**src/rtl/address_gen_pkg.sv**
```systemverilog
// rtl/address_gen_pkg.sv - shared enums, control struct and constants for the address generator
package address_gen_pkg;

    typedef enum logic [1:0] {
        SRC_NEXTPC   = 2'd0,
        SRC_REGFILEA = 2'd1,
        SRC_APLUSB   = 2'd2,
        SRC_RSVD     = 2'd3
    } src_sel_e;

    typedef enum logic [1:0] {
        SIZE_BYTE = 2'd0,
        SIZE_HALF = 2'd1,
        SIZE_WORD = 2'd2,
        SIZE_RSVD = 2'd3
    } size_e;

    typedef enum logic {
        ST_IDLE  = 1'b0,
        ST_ISSUE = 1'b1
    } state_e;

    typedef struct packed {
        logic     start;
        logic     calc_en;
        src_sel_e src_sel;
        size_e    size;
    } ctrl_t;

    localparam ctrl_t NO_OP       = '{start: 1'b0, calc_en: 1'b0, src_sel: SRC_NEXTPC,   size: SIZE_BYTE};
    localparam ctrl_t PC_ADDR     = '{start: 1'b1, calc_en: 1'b0, src_sel: SRC_NEXTPC,   size: SIZE_WORD};
    localparam ctrl_t RFA_ADDR    = '{start: 1'b1, calc_en: 1'b0, src_sel: SRC_REGFILEA, size: SIZE_WORD};
    localparam ctrl_t APLUSB_ADDR = '{start: 1'b1, calc_en: 1'b0, src_sel: SRC_APLUSB,   size: SIZE_WORD};
    localparam ctrl_t APLUSB_CALC = '{start: 1'b0, calc_en: 1'b1, src_sel: SRC_APLUSB,   size: SIZE_WORD};

    // Reserved size behaves as word.
    function automatic logic is_misaligned(input logic [1:0] addr_lo, input size_e sz);
        case (sz)
            SIZE_BYTE: is_misaligned = 1'b0;
            SIZE_HALF: is_misaligned = addr_lo[0];
            default:   is_misaligned = |addr_lo;
        endcase
    endfunction

endpackage

```
**src/rtl/address_gen_unit_align_check.sv**
```systemverilog
// rtl/address_gen_unit_align_check.sv - combinational alignment check of an address against access size
module align_check
    import address_gen_pkg::*;
(
    input  logic [1:0] addr_lo,
    input  size_e      size,
    output logic       misaligned
);

    assign misaligned = is_misaligned(addr_lo, size);

endmodule

```
**src/rtl/address_gen_unit.sv**
```systemverilog
// rtl/address_gen_unit.sv - burst address generator with source select, stride and alignment check
module address_gen_unit
    import address_gen_pkg::*;
#(
    parameter int ADDR_W = 32,
    parameter int LEN_W  = 4
) (
    input  logic              clk,
    input  logic              reset,
    input  logic [1:0]        src_sel,
    input  logic              start,
    input  logic              calc_en,
    input  logic [1:0]        size,
    input  logic [LEN_W-1:0]  burst_len,
    input  logic [ADDR_W-1:0] stride,
    input  logic [ADDR_W-1:0] next_pc,
    input  logic [ADDR_W-1:0] regfile_a,
    input  logic [ADDR_W-1:0] a_reg,
    input  logic [ADDR_W-1:0] b_reg,
    output logic              addr_valid,
    input  logic              addr_ready,
    output logic [ADDR_W-1:0] address,
    output logic [1:0]        lane_sel,
    output logic [ADDR_W-1:0] calc_addr,
    output logic              busy,
    output logic              done,
    output logic              misaligned
);

    state_e             r_state;
    logic [ADDR_W-1:0]  r_address;
    logic [LEN_W-1:0]   r_beats_left;
    logic [ADDR_W-1:0]  r_stride;
    logic [ADDR_W-1:0]  r_calc_addr;
    logic               r_done;
    logic               r_misaligned;

    state_e             w_state_nxt;
    logic [ADDR_W-1:0]  w_address_nxt;
    logic [LEN_W-1:0]   w_beats_nxt;
    logic [ADDR_W-1:0]  w_stride_nxt;
    logic               w_done_nxt;
    logic               w_mis_nxt;

    ctrl_t              w_ctrl;
    logic [ADDR_W-1:0]  w_sum;
    logic [ADDR_W-1:0]  w_sel_addr;
    logic               w_misaligned;

    assign w_ctrl = '{start: start, calc_en: calc_en,
                      src_sel: src_sel_e'(src_sel), size: size_e'(size)};
    assign w_sum  = a_reg + b_reg;

    always_comb begin
        w_sel_addr = next_pc;
        case (w_ctrl.src_sel)
            SRC_REGFILEA: w_sel_addr = regfile_a;
            SRC_APLUSB:   w_sel_addr = w_sum;
            default:      w_sel_addr = next_pc;
        endcase
    end

    align_check u_align_check (
        .addr_lo    (w_sel_addr[1:0]),
        .size       (w_ctrl.size),
        .misaligned (w_misaligned)
    );

    always_comb begin
        w_state_nxt   = r_state;
        w_address_nxt = r_address;
        w_beats_nxt   = r_beats_left;
        w_stride_nxt  = r_stride;
        w_done_nxt    = 1'b0;
        w_mis_nxt     = 1'b0;
        case (r_state)
            ST_IDLE: begin
                if (w_ctrl.start) begin
                    if (w_misaligned) begin
                        w_mis_nxt = 1'b1;
                    end else begin
                        w_state_nxt   = ST_ISSUE;
                        w_address_nxt = w_sel_addr;
                        w_beats_nxt   = burst_len;
                        w_stride_nxt  = stride;
                    end
                end
            end
            ST_ISSUE: begin
                // Only the first beat is alignment-checked; later beats trust the stride.
                if (addr_ready) begin
                    if (r_beats_left != '0) begin
                        w_address_nxt = r_address + r_stride;
                        w_beats_nxt   = r_beats_left - LEN_W'(1);
                    end else begin
                        w_state_nxt = ST_IDLE;
                        w_done_nxt  = 1'b1;
                    end
                end
            end
            default: w_state_nxt = ST_IDLE;
        endcase
    end

    always_ff @(posedge clk or posedge reset) begin
        if (reset) begin
            r_state      <= ST_IDLE;
            r_address    <= '0;
            r_beats_left <= '0;
            r_stride     <= '0;
            r_done       <= 1'b0;
            r_misaligned <= 1'b0;
        end else begin
            r_state      <= w_state_nxt;
            r_address    <= w_address_nxt;
            r_beats_left <= w_beats_nxt;
            r_stride     <= w_stride_nxt;
            r_done       <= w_done_nxt;
            r_misaligned <= w_mis_nxt;
        end
    end

    always_ff @(posedge clk or posedge reset) begin
        if (reset) begin
            r_calc_addr <= '0;
        end else if (w_ctrl.calc_en) begin
            r_calc_addr <= w_sum;
        end
    end

    assign addr_valid = (r_state == ST_ISSUE);
    assign busy       = (r_state == ST_ISSUE);
    assign address    = r_address;
    assign lane_sel   = r_address[1:0];
    assign calc_addr  = r_calc_addr;
    assign done       = r_done;
    assign misaligned = r_misaligned;

endmodule

```
**config.mk**
```make
export PLATFORM = ihp-sg13g2
export DESIGN_NAME = address_gen_unit
export DESIGN_NICKNAME = d
export VERILOG_FILES = /design/src/rtl/address_gen_pkg.sv /design/src/rtl/address_gen_unit_align_check.sv /design/src/rtl/address_gen_unit.sv
export SDC_FILE = /design/constraint.sdc
export NUM_CORES = 1
export LEC_CHECK = 0
export BUFFER_PORTS_ARGS = -buffer_cell sg13g2_buf_4
export CORE_UTILIZATION = 35
export DETAILED_ROUTE_END_ITERATION = 7
export SLEW_MARGIN = 20
export SYNTH_ARGS = -nofsm -noshare
export SYNTH_HDL_FRONTEND = slang
export SYNTH_HIERARCHICAL = 1
export SYNTH_SLANG_ARGS = --single-unit
```
**constraint.sdc**
```tcl
create_clock -name clk -period 6.1 [get_ports clk]
set_input_delay 1.22 -clock clk [delete_from_list [all_inputs] [get_ports clk]]
set_output_delay 1.22 -clock clk [all_outputs]
set_load 0.005 [all_outputs]
```
# Word level (Yosys, flattened, before mapping)
# Cells that the tools add are included.
# W data, S select, Z words.
# totals
reg_bits	103
elab_cells	47
out_inout_bits	70
inputBits	173
# op_classes
n_eq_ne	7
add_sub_neg	3
n_mux	23
bitwise	2
reduce_logical	5
# op_table
op	count
$mux W32	4
$pmux W32 S2	2
$add A32 B32 Y32	2
$mux W4	4
$mux W1	10
$pmux W4 S2	1
$ne A2 B2 Y1 const B	3
$eq A2 B1 Y1 const B	2
$pmux W1 S2	2
$reduce_and A4 Y1	1
$reduce_bool A4 Y1	1
$sub A4 B1 Y4 const B	1
$reduce_and A3 Y1	1
$eq A2 B2 Y1 const B	1
$logic_not A2 Y1	1
$ne A2 B1 Y1 const B	1
$not A1 Y1	2
$reduce_or A2 Y1	1

# Depth between registers and ports, before layout
# Gate-level depths: netlist of run 1.
# depth
ltp_word	7
ltp_mapped	19

# Cells and area by module
# The synthesis of run 1 kept the hierarchy.
# modules_own_cells
module	area_per_inst_um2	cells_each	seq_area_each_um2	instances
address_gen_unit	14628.1	1021	5045.8	1
align_check	29.0	3	0.0	1

# Worst setup path after synthesis of run 1
# No wires, ideal clock.
# synth_path
path_kind	in2reg
startpoint	input b_reg[0]
endpoint	register r_address[29] (netlist: address[29])
setup_slack_ps	2833
stages	17
n_path_buf	0
arrival_ps	3146
cell_sequence	a22oi_1 o21ai_1 a22oi_1 o21ai_1 nand4_1 a221oi_1 a221oi_1 nor3_2 o21ai_1 a221oi_1 nor3_1 a21oi_2 xnor2_1 a21oi_1 a21oi_1 a221oi_1 inv_1
# synth_between
elab_chain_len	6
elab_cells_between_ends	9
# synth_lines
item	line_no	source
start, declared	address_gen_unit.sv:19	input logic [ADDR_W-1:0] b_reg,
$add A32 B32 Y32 (*)	address_gen_unit.sv:52	assign w_sum = a_reg + b_reg;
$pmux W32 S2 (*)	address_gen_unit.sv:56	case (w_ctrl.src_sel)
$reduce_or A2 Y1	address_gen_pkg.sv:41	default: is_misaligned = |addr_lo;
$pmux W1 S2	address_gen_pkg.sv:38	case (sz)
$ne A2 B2 Y1 (no line)	--	
$reduce_and A4 Y1 (no line)	--	
end signal, assigned	address_gen_unit.sv:115	r_address <= w_address_nxt;
end, declared	address_gen_unit.sv:31	logic [ADDR_W-1:0] r_address;
# Every way passes the cells marked *; elsewhere a longest branch is shown, timed or not. The select of a mux whose other input is x is not followed.
# A chain may end at the register's enable or synchronous reset.

# Worst setup path in the final report of run 1
# layout_path
startpoint	input b_reg[0]
endpoint	register r_address[23] (netlist: address[23])
# Same word-level chain as after synthesis.

==> results.md, run 1 <==
* Well Taps at 0
* CTS clk-pin slew, worst paths at about 0.030 ns
* Drc violations at 0
* Leak Pwr at 1500 nW
* Core Rows at 53
* Max Cap Violations at 0
* Max-fanout violation count at 1
* DR vias/cell at 6.06
* Reg2Reg Depth at 17
* Failing checks: max-fanout violations
* Share of cells above drive strength 1 at 20.6%
* Clock Latency Late Sink at ~0.3 ns
* Initial Util at 35.9%
* Cell breakdown of the critical path: buf_4 > a22oi_1 > o21ai_1 > a22oi_1 > o21ai_1 > nand4_1 > a221oi_1 > a221oi_1 > nor3_2 > a21o_1 > o21ai_1 > a21oi_1 > a21o_1 > o21ai_1 > xnor2_1 > mux2_1 > a21oi_1 > o21ai_1
* Type of the worst min-delay path: register to register
* Hold Fails Final Rpt at 0
* Post-DP HPWL at 33100 um
* Vias in the first global route at ~8200
* Initial antenna violation count at 0
* Critical path class: primary input to register
* Chip Height at approximately 240 um
* Endpoint of the worst hold path: done
* Global-route wire length before repair at just under 60000 um
* Mapped Nets at roughly 1200
* Routability Congestion at 0.593
* Worst path most repeated cell: o21ai_1
* Cell Area, Synth at 14700 um2
* CP top delay family: compound AO/OA/AOI/OAI gates
* Worst Hold Depth at 1
* Starting DRC count in detailed routing at 340
* Gr usage total at 8.92%
* Resized cells post-CTS at 0
* CTS H-tree depth at 4
* Setup TNS at 0 ns
* Flop and latch count out of synthesis at approximately 100
* Clk root buf: buf_8
* Clk sinks at 103
* Detailed Routing Iterations Pass 1 at 4
* Critical Path Start Type: primary input
* Total die area at 57400 um2
* Warnings from Yosys at 4
* RSZ-0062 raised after global routing: no
* Hold-fix buffer count after cts at 0
* Req. time, crit path at 6.28 ns
* Fin util at 46.3%
* Layout Nets at 1460
* Reg2reg start: address[15]
* Vias at 7846
* Worst setup EP type: register
* Slew Limit Fails at 0
* Distinct cells, synth at 35
* Clock buffer depth at 2
* Cell area power density at just over 200 nW/um2
* Pwr Total at 0.00381 W
* Most used DFF post-synth: dfrbpq_1
* Worst Tran Pin Value at approximately 0.44 ns
* Crit. Startpoint: b_reg[0]
* CTS tree: done
* Status: complete, but fails checks
* Register area share after synthesis at 34.4%
* Crit Path Max Fanout at 5
* Worst Path Buf+Inv at 1
* Wire per inst at 30.0 um
* Period utilisation layout at 57.6%
* CP peak stage delay at between 0.2 and 0.3 ns
* VDD IR max at 5060 uV
* Post-synthesis area per instance at 14.3 um2
* Gate Count Post-Synth at ~1000
* Worst Hold Launch: r_beats_left[3]
* Die W at roughly 240 um
* N_diodes at 0
* PortBufs at 242
* DRT Wirelength at about 39000 um
* P&R area growth vs syn at 29.1%
* Cts bufs inserted at 17
* CP arrival at 3.70 ns
* Area of the core at 40900 um2
* Largest net degree at the start of global routing at 17
* Antenna viol nets, final at 0
* Fin crit period at 3.51 ns
* Critical R2R Capture: address[31]
* Setup violators final at 0
* Worst relative slew slack at 82.5%
* Boundary Pins at 243
* CP max stage cell: a221oi_1
* Gr ovfl total at 0
* # Post-CTS Setup Buffers at 0
* Max frequency at 0.285 GHz
* Clock Skews at 0.00247 ns
* Register-to-register setup slack at 3.13 ns
* Fill cells at 2479
## cells in the final DEF (no fill, tap or decap), types with 13 or more instances in the layout
| cell | instances |
|---|---|
| o21ai_1 | 119 |
| nand3_1 | 43 |
| buf_4 | 242 |
| a21oi_1 | 72 |
| a21o_1 | 25 |
| nand2_1 | 78 |
| buf_1 | 71 |
| nor2_1 | 92 |
| nand4_1 | 13 |
| buf_16 | 16 |
| nor3_1 | 18 |
| or2_1 | 19 |
| nand2b_1 | 19 |
| mux2_1 | 108 |
| dfrbpq_1 | 103 |
| xnor2_1 | 68 |
| a22oi_1 | 38 |
| inv_1 | 62 |
| xor2_1 | 27 |
| and2_1 | 26 |
## registers in the layout (all words and copies together) (netlist names)
name          cells
address          32
calc_addr        32
r_stride         32
r_beats_left      4
addr_valid        1
done              1
misaligned        1
## worst register-to-register path, stage delays in order, from the launching register on
cell      delay [ns]
dfrbpq_1        0.28
a22oi_1         0.10
a221oi_1        0.25
nand3_1         0.18
nand4_1         0.09
nand3_1         0.20
nand3_1         0.08
and4_2          0.21
nand4_1         0.15
nand4_1         0.12
nand3_1         0.15
a221oi_1        0.18
a21o_2          0.14
nand3_1         0.14
and3_1          0.13
nor4_2          0.16
mux2_1          0.19
a21o_1          0.11
## how the worst max path moves through the flow
stage	end	cells after the start
6_report	address[23]	18
5_1_grt	address[23]	18
4_1_cts	address[12]	18
3_3_place_gp	address[23]	18
2_1_floorplan	address[29]	17
3_5_place_dp	address[12]	18
## synth_stat cells, drive strengths merged, types with 26 or more instances
| master | number | area (um2) |
|---|---|---|
| o21ai | 119 | 1080 |
| mux2 | 108 | 1960 |
| dfrbpq | 103 | 5050 |
| nor2 | 93 | 679 |
| nand2 | 79 | 577 |
| a21oi | 74 | 682 |
| buf | 69 | 559 |
| xnor2 | 68 | 987 |
| inv | 53 | 288 |
| nand3 | 43 | 390 |
| a22oi | 38 | 412 |
| xor2 | 27 | 392 |
| a21o | 26 | 332 |
| and2 | 26 | 236 |
## power breakdown
part | total [W] | switching (W) | internal, W
Sequential | 0.00153 | 0.000226 | 0.00130
Clock | 0.000613 | 0.000214 | 0.000397
Combinational | 0.00167 | 0.000854 | 0.000815
Total | 0.00381 | 0.00129 | 0.00252
## stage by stage
stage,std cells,hold slack (ns),worst slack (ns),instance area (um2)
after CTS,1294,0.269,2.63,18900
after global placement,1268,0.260,2.37,18100
after floorplan,1024,0.244,2.83,14700
after detailed placement,1268,0.256,2.30,18100
final,1294,0.269,2.59,18900
after global routing,1294,0.277,2.36,18900
## cell families after synthesis
logic type	after synthesis	synth area share [%]
and+or+nand+nor	328	18.8
DFF	103	34.4
buffers and inverters	122	5.78
AOI/OAI and AO/OA	268	18.2
muxes	108	13.4
xor gates and xnor gates	95	9.41
## layer usage
metal | wire [um] | share of wire [%] | vias up | global-route usage (%)
Metal1 | - | - | 4159 | -
Metal2 | 19500 | 50 | 3595 | 20.7
Metal3 | 18700 | 48 | 90 | 15.3
Metal4 | 594 | 1.5 | 2 | 0.160
Metal5 | 14 | 0.036 | - | 0
## area by class of cell
class | instances | area, um2 | area share [%]
Clock buffer | 17 | 749 | 3.96
Timing Repair Buffer | 313 | 4030 | 21.3
Sequential cell | 103 | 5050 | 26.7
Clock inverter | 9 | 49.0 | 0.259
Multi-Input combinational cell | 799 | 8770 | 46.3
Inverter | 53 | 288 | 1.52
Power figures use the tool's default switching activity.
==> inputs of run 2 (changes only) <==
--- a/config.mk
+++ b/config.mk
@@ -5,6 +5,7 @@
 export SDC_FILE = /design/constraint.sdc
 export NUM_CORES = 1
 export LEC_CHECK = 0
+export ABC_AREA = 1
 export BUFFER_PORTS_ARGS = -buffer_cell sg13g2_buf_4
 export CORE_UTILIZATION = 35
 export DETAILED_ROUTE_END_ITERATION = 7
==> constraint.sdc (replaced) <==
create_clock -name clk -period 3.4 [get_ports clk]
set_input_delay 0.68 -clock clk [delete_from_list [all_inputs] [get_ports clk]]
set_output_delay 0.68 -clock clk [all_outputs]
set_load 0.005 [all_outputs]
==> run 2 against run 1 <==
Net effect:
- the flow still finishes with violations (max-fanout violations)
- register-to-register slack worse by 3.1 ns
- combinational power is 75% higher
- sequential share of layout area is 1.5 points higher
- utilization is 3.4 points higher
- clock skew is 0.0049 ns higher
- final cell count is 4.0% higher
- synthesized cell count is 4.5% lower
- worst setup slack worse by 2.5 ns
- critical path depth is 18 higher
- hold slack hardly changed
- clock-buffer cell count stayed put
- largest cell class unchanged
- largest power group unchanged
==> results.md, run 2 <==
* Commonest non-fill, non-tap cell in the layout: buf_4
* CTS tree: done
* WL Metal2 at 18400 um
* DRT Wirelength at 36200 um
* Global routing's busiest layer: Metal2
* Register-to-register setup slack at 0.07 ns
* Worst Hold Launch: r_beats_left[3]
* Setup violators final at 0
* CTS H-tree depth at 4
* Metal3 WL at 17100 um
* Hold Fails Final Rpt at 0
* N_diodes at 0
* Distinct cells, synth at 26
* Initial antenna violation count at 0
* Metal3 GRT Util at 16.1%
* Metal2 usage in global routing at between 20% and 30%
* Register area share after synthesis at around two fifths
* Crit. Startpoint: address[0]
* Switch share at 32.9%
* Flop and latch count out of synthesis at just over 100
* Clk root buf: buf_8
* Max-fanout violation count at 1
* Total die area at 51100 um2
* Starting DRC count in detailed routing at 353
* Count leader, synth: nand2_1
* CP arrival at 3.51 ns
* CP peak stage delay at 0.19 ns
* Clock Latency Late Sink at 0.30 ns
* Metal4 GRT Util at 0%
* Clock Skews at 0.00733 ns
* Most frequent cells after synthesis: nand2_1 (216), inv_1 (115), dfrbpq_1 (103)
* Die W at 226 um
* Critical path class: register to register
* Crit Path Max Fanout at 3
* Most used DFF post-synth: dfrbpq_1
* Internal power at 0.00441 W
* Cell area power density at between 300 and 400 nW/um2
* Top cell type's share of synthesized area at 39.5%
* Share of cells above drive strength 1 at around 23%
* Fin crit period at approximately 3.3 ns
* Drc violations at 0
* Max Cap Violations at 0
* Cell Area, Synth at 12800 um2
* Clk pwr share at roughly 17%
* Worst relative slew slack at 86.3%
* Worst hold slack at 0.269 ns
* Warnings from Yosys at 4
* VDD IR max at 7730 uV
* Gr usage total at 9.31%
* Worst setup EP type: register
* Period utilisation layout at a little over nine tenths
* P&R area growth vs syn at 40.2%
* Leak Pwr at roughly 1200 nW
* CP max stage cell: dfrbpq_1
* Top cells by area, synth: dfrbpq_1 (39%), nand2_1 (12%), a21oi_1 (6.7%)
* CTS clk-pin slew, worst paths at 0.03 ns
* Gate Count Post-Synth at 978
* Area of the core at 36000 um2
* DR vias/cell at about 5.5
* Cts bufs inserted at 17
* Vias in the first global route at ~7700
* Core Rows at 50
* Antenna viol nets, final at 0
* Net load switching power at 0.00217 W
* Reg power frac at just under 40%
* Wire per inst at between 20 and 30 um
* Reg2reg start: address[0]
* Status: complete, but fails checks
* RSZ-0062 raised after global routing: yes
* Worst Tran Pin Value at 0.344 ns
* Boundary Pins at 243
* Max frequency at 0.301 GHz
* Clock buffer depth at 2
* Req. time, crit path at around 3.6 ns
* Metal4 wire length at 702 um
* Slew Limit Fails at 0
* Routability Congestion at 0.600
* Mapped Nets at 1151
* Type of the worst min-delay path: register to register
* Failing checks: max-fanout violations
* Setup TNS at 0 ns
* Critical Path Start Type: register
* Clk sinks at just over 100
* Post-synthesis area per instance at 13.1 um2
* Pwr Total at 0.00658 W
* Global-route wire length before repair at 53400 um
* Initial Util at 35.5%
* Largest net degree at the start of global routing at 17
* Gr ovfl total at 0
* Chip Height at between 200 and 250 um
* Layout Nets at around 1500
* Worst path most repeated cell: nand2_2
* Detailed Routing Iterations Pass 1 at 4
* PortBufs at roughly 240
* Vias at around 7400
* Well Taps at 0
* Post-DP HPWL at 30700 um
* Most frequent cells in the layout: buf_4 (242), nand2_1 (198), buf_1 (141)
* Logic pwr share at 44.6%
* Fill cells at 2201
* Synth area leader: dfrbpq_1
==> run 2: changes by cell type after synthesis, sizes merged, moves of 14 or more <==
cell / delta
a21oi: +21
and2: -24
o21ai: -43
xor2: +14
mux2: -77
buf: -27
inv: +62
a22oi: -17
a21o: -21
nor2: -33
nand2: +157
xnor2: -50
==> run 2: metrics by stage <==
stage	utilization [%]	instance area, um2	setup WS (ns)	cells
after CTS	49.1	17700	0.0163	1326
after floorplan	-	12800	0.245	978
after global placement	46.8	16900	-0.0111	1299
final	49.8	17900	0.0739	1346
after global routing	49.8	17900	-0.301	1346
after detailed placement	46.8	16900	-0.0918	1299
==> run 2: cell type report <==
cell class	instances	area [um2]	area share (%)
inverter	115	630	3.51
clock buffer	17	749	4.18
clock inverter	9	49.0	0.273
sequential	103	5050	28.2
multi-input combinational	718	6900	38.5
timing repair buffer	384	4550	25.4
==> run 2: path summary, 6_finish.rpt <==
path | end | cells past startpoint
min reg2reg | done | 1
max reg2reg | address[30] | 36
min | done | 1
max | address[30] | 36
max in group asynchronous | calc_addr[9] | 5
min in group asynchronous | address[26] | 2
==> run 2: layer usage <==
metal	up-vias	share of wire, %
Metal3	94	47
Metal2	3278	51
Metal4	0	1.9
Metal1	3987	-
Metal5	-	0
==> run 2: power groups by stage <==
stage                     logic, W  clock network [W]  registers (W)
after detailed placement   0.00283                  0        0.00257
after floorplan            0.00175                  0        0.00251
after CTS                  0.00286            0.00110        0.00256
final                      0.00293            0.00109        0.00256
after global routing       0.00328            0.00115        0.00261
after global placement     0.00279                  0        0.00257
==> run 2: worst max-delay path: cells and delay by family (launching register included) <==
kind	cells	cell delay, ns
simple gates	30	2.38
compound gates	4	0.38
flops	1	0.19
xor+xnor	1	0.14
buf+inv	1	0.12
==> run 2: cells by family (layout without fill, tap and decap cells) <==
family,count (synthesis),in the layout,synth area share (%)
buf+inv,157,525,7.30
compound gates,208,208,15.7
xor+xnor,59,59,6.70
mux,31,31,4.40
flops,103,103,39.5
simple gates,420,420,26.4
==> run 2: what timing repair did <==
action                                  in CTS  in global routing
resized for setup                            0                 29
endpoints found under the setup margin       1                 13
setup buffers                                1                 24
pin swaps                                    0                 17
hold buffers                                 0                  0
==> inputs of run 3 (changes only) <==
==> constraint.sdc (replaced) <==
create_clock -name clk -period 3.8 [get_ports clk]
set_input_delay 0.76 -clock clk [delete_from_list [all_inputs] [get_ports clk]]
set_output_delay 0.76 -clock clk [all_outputs]
set_load 0.005 [all_outputs]
==> run 3 against run 2 <==
Net effect:
- sequential share of layout area up 0.84 points
- critical path depth is 2 higher
- sequential power is 10% lower
- global-route usage decreased by 0.096 points
- final cell count is 4.5% lower
- clock skew up 0.011 ns
- utilization is 1.4 points lower
- critical endpoint is now address[31]
- non-clock buffer count decreased by 61
- the flow still finishes with violations (max-fanout violations)
- clock-buffer cell count did not move
- cell area is 2.8% lower
==> results.md, run 3 (synthesized netlist as in run 2, its figures left out) <==
* Switch share at 32.8%
* Critical path class: register to register
* Core Rows at 50
* VDD IR max at between 15000 and 20000 uV
* Pwr Total at 0.00575 W
* Antenna viol nets, final at 0
* Gr ovfl total at 0
* CP peak stage delay at 0.20 ns
* Setup violators final at 0
* PortBufs at 242
* Clock buffer depth at 2
* Chip Height at 226 um
* Routability Congestion at between 0.6 and 0.7
* Largest net degree at the start of global routing at 17
* Clock Skews at roughly 0.019 ns
* Clock Latency Late Sink at 0.31 ns
* Failing checks: max-fanout violations
* Well Taps at 0
* Total die area at 51100 um2
* Setup TNS at 0 ns
* Reg power frac at 39.9%
* Commonest non-fill, non-tap cell in the layout: buf_4
* P&R area growth vs syn at 36.2%
* Clk pwr share at 16.8%
* Status: complete, but fails checks
* Area of the core at between 30000 and 40000 um2
* Worst relative slew slack at between 80% and 90%
* Global-route wire length before repair at about 53000 um
* Post-DP HPWL at 30800 um
* Cell area power density at between 300 and 400 nW/um2
* WL Metal2 at 17800 um
* Crit Path Max Fanout at 4
* Type of the worst min-delay path: register to register
* Metal4 wire length at 826 um
* Multi-input gate area at 6830 um2
* Starting DRC count in detailed routing at 388
* Hold Fails Final Rpt at 0
* N_diodes at 0
* Net load switching power at 0.00189 W
* Max Cap Violations at 0
* Req. time, crit path at 3.99 ns
* Most frequent cells in the layout: buf_4 (243), nand2_1 (211), inv_1 (124)
* Cts bufs inserted at 17
* CTS tree: done
* Fill cells at 2182
* Boundary Pins at 243
* CTS H-tree depth at 4
* Slew Limit Fails at 0
* Worst path most repeated cell: nand2_2
* Worst Tran Pin Value at roughly 0.35 ns
* CP max stage cell: dfrbpq_2
* Clk root buf: buf_8
* Cell Count, Final, Fillers Out at 1285
* Vias at 7225
* CTS clk-pin slew, worst paths at 0.03 ns
* Worst setup EP type: register
* Metal3 WL at ~17000 um
* Storage cell area at 5050 um2
* DR vias/cell at 5.62
* Gr usage total at 9.22%
* Fin util at between 40 and 50%
* Logic pwr share at 43.3%
* Worst hold slack at 0.286 ns
* Period utilisation layout at ~91%
* Max frequency at 0.290 GHz
* Layout Nets at 1451
* Drc violations at 0
* Placed insts at 1241
* Internal power at 0.00387 W
* Share of cells above drive strength 1 at 22.6%
* Vias in the first global route at 7518
* CP arrival at 3.63 ns
* Initial Util at 35.5%
* Detailed Routing Iterations Pass 1 at 4
* Critical Path Start Type: register
* Fin crit period at 3.45 ns
* Initial antenna violation count at 0
* Clk sinks at 103
* Leak Pwr at 1280 nW
* Wire per inst at 27.9 um
* Die W at 226 um
* Max-fanout violation count at 1
* DRT Wirelength at 35800 um
run 3: layer usage:
metal / part of all wire (%) / GRT usage [%]
Metal3: 48 / 16.0
Metal2: 50 / 21.3
Metal5: 0 / 0
Metal4: 2.3 / 0
run 3: timing repair:
item | 4_1_cts | 5_1_grt
endpoints found under the setup margin | 0 | 4
gates resized for setup | 0 | 9
hold endpoints to repair | 0 | 0
hold buffers | 0 | 0
setup buffers | 0 | 18
run 3: power by group through the flow:
| stage | clock network (W) | registers [W] | logic [W] |
|---|---|---|---|
| floorplan | 0 | 0.00224 | 0.00157 |
| global placement | 0 | 0.00230 | 0.00237 |
| detailed placement | 0 | 0.00231 | 0.00240 |
| CTS | 0.000982 | 0.00230 | 0.00242 |
| global route | 0.00103 | 0.00234 | 0.00275 |
| finish | 0.000965 | 0.00230 | 0.00249 |
run 3: cell type report:
class | instances | area share (%)
clock buffer | 17 | 4.30
sequential | 103 | 29.0
timing repair buffer | 323 | 23.6
clock inverter | 9 | 0.281
multi-input combinational | 718 | 39.2
inverter | 115 | 3.60
run 3: path summary, 6_finish.rpt:
kind                            cells past startpoint             from      endpoint  slack, ns
worst max register to register                     38      r_stride[0]   address[31]       0.35
worst min register to register                      1  r_beats_left[3]          done       0.29
worst max-delay path                               38      r_stride[0]   address[31]       0.35
max in group asynchronous                           5            reset  r_stride[13]       2.14
worst min-delay path                                1  r_beats_left[3]          done       0.29
min in group asynchronous                           2            reset  r_stride[30]       0.83
run 3: metrics by stage:
stage,setup WS (ns),instance area (um2)
after global routing,-0.0367,17400
after global placement,0.156,16400
after CTS,0.218,17200
after detailed placement,0.0871,16400
after floorplan,0.565,12800
final,0.353,17400
run 3: worst max-delay path: cells and delay by family (launching register included):
| kind | cells | cell delay (ns) |
|---|---|---|
| flip-flops | 1 | 0.20 |
| AND/OR/NAND/NOR | 35 | 2.82 |
| buffers and inverters | 1 | 0.10 |
| AO/OA/AOI/OAI | 2 | 0.23 |
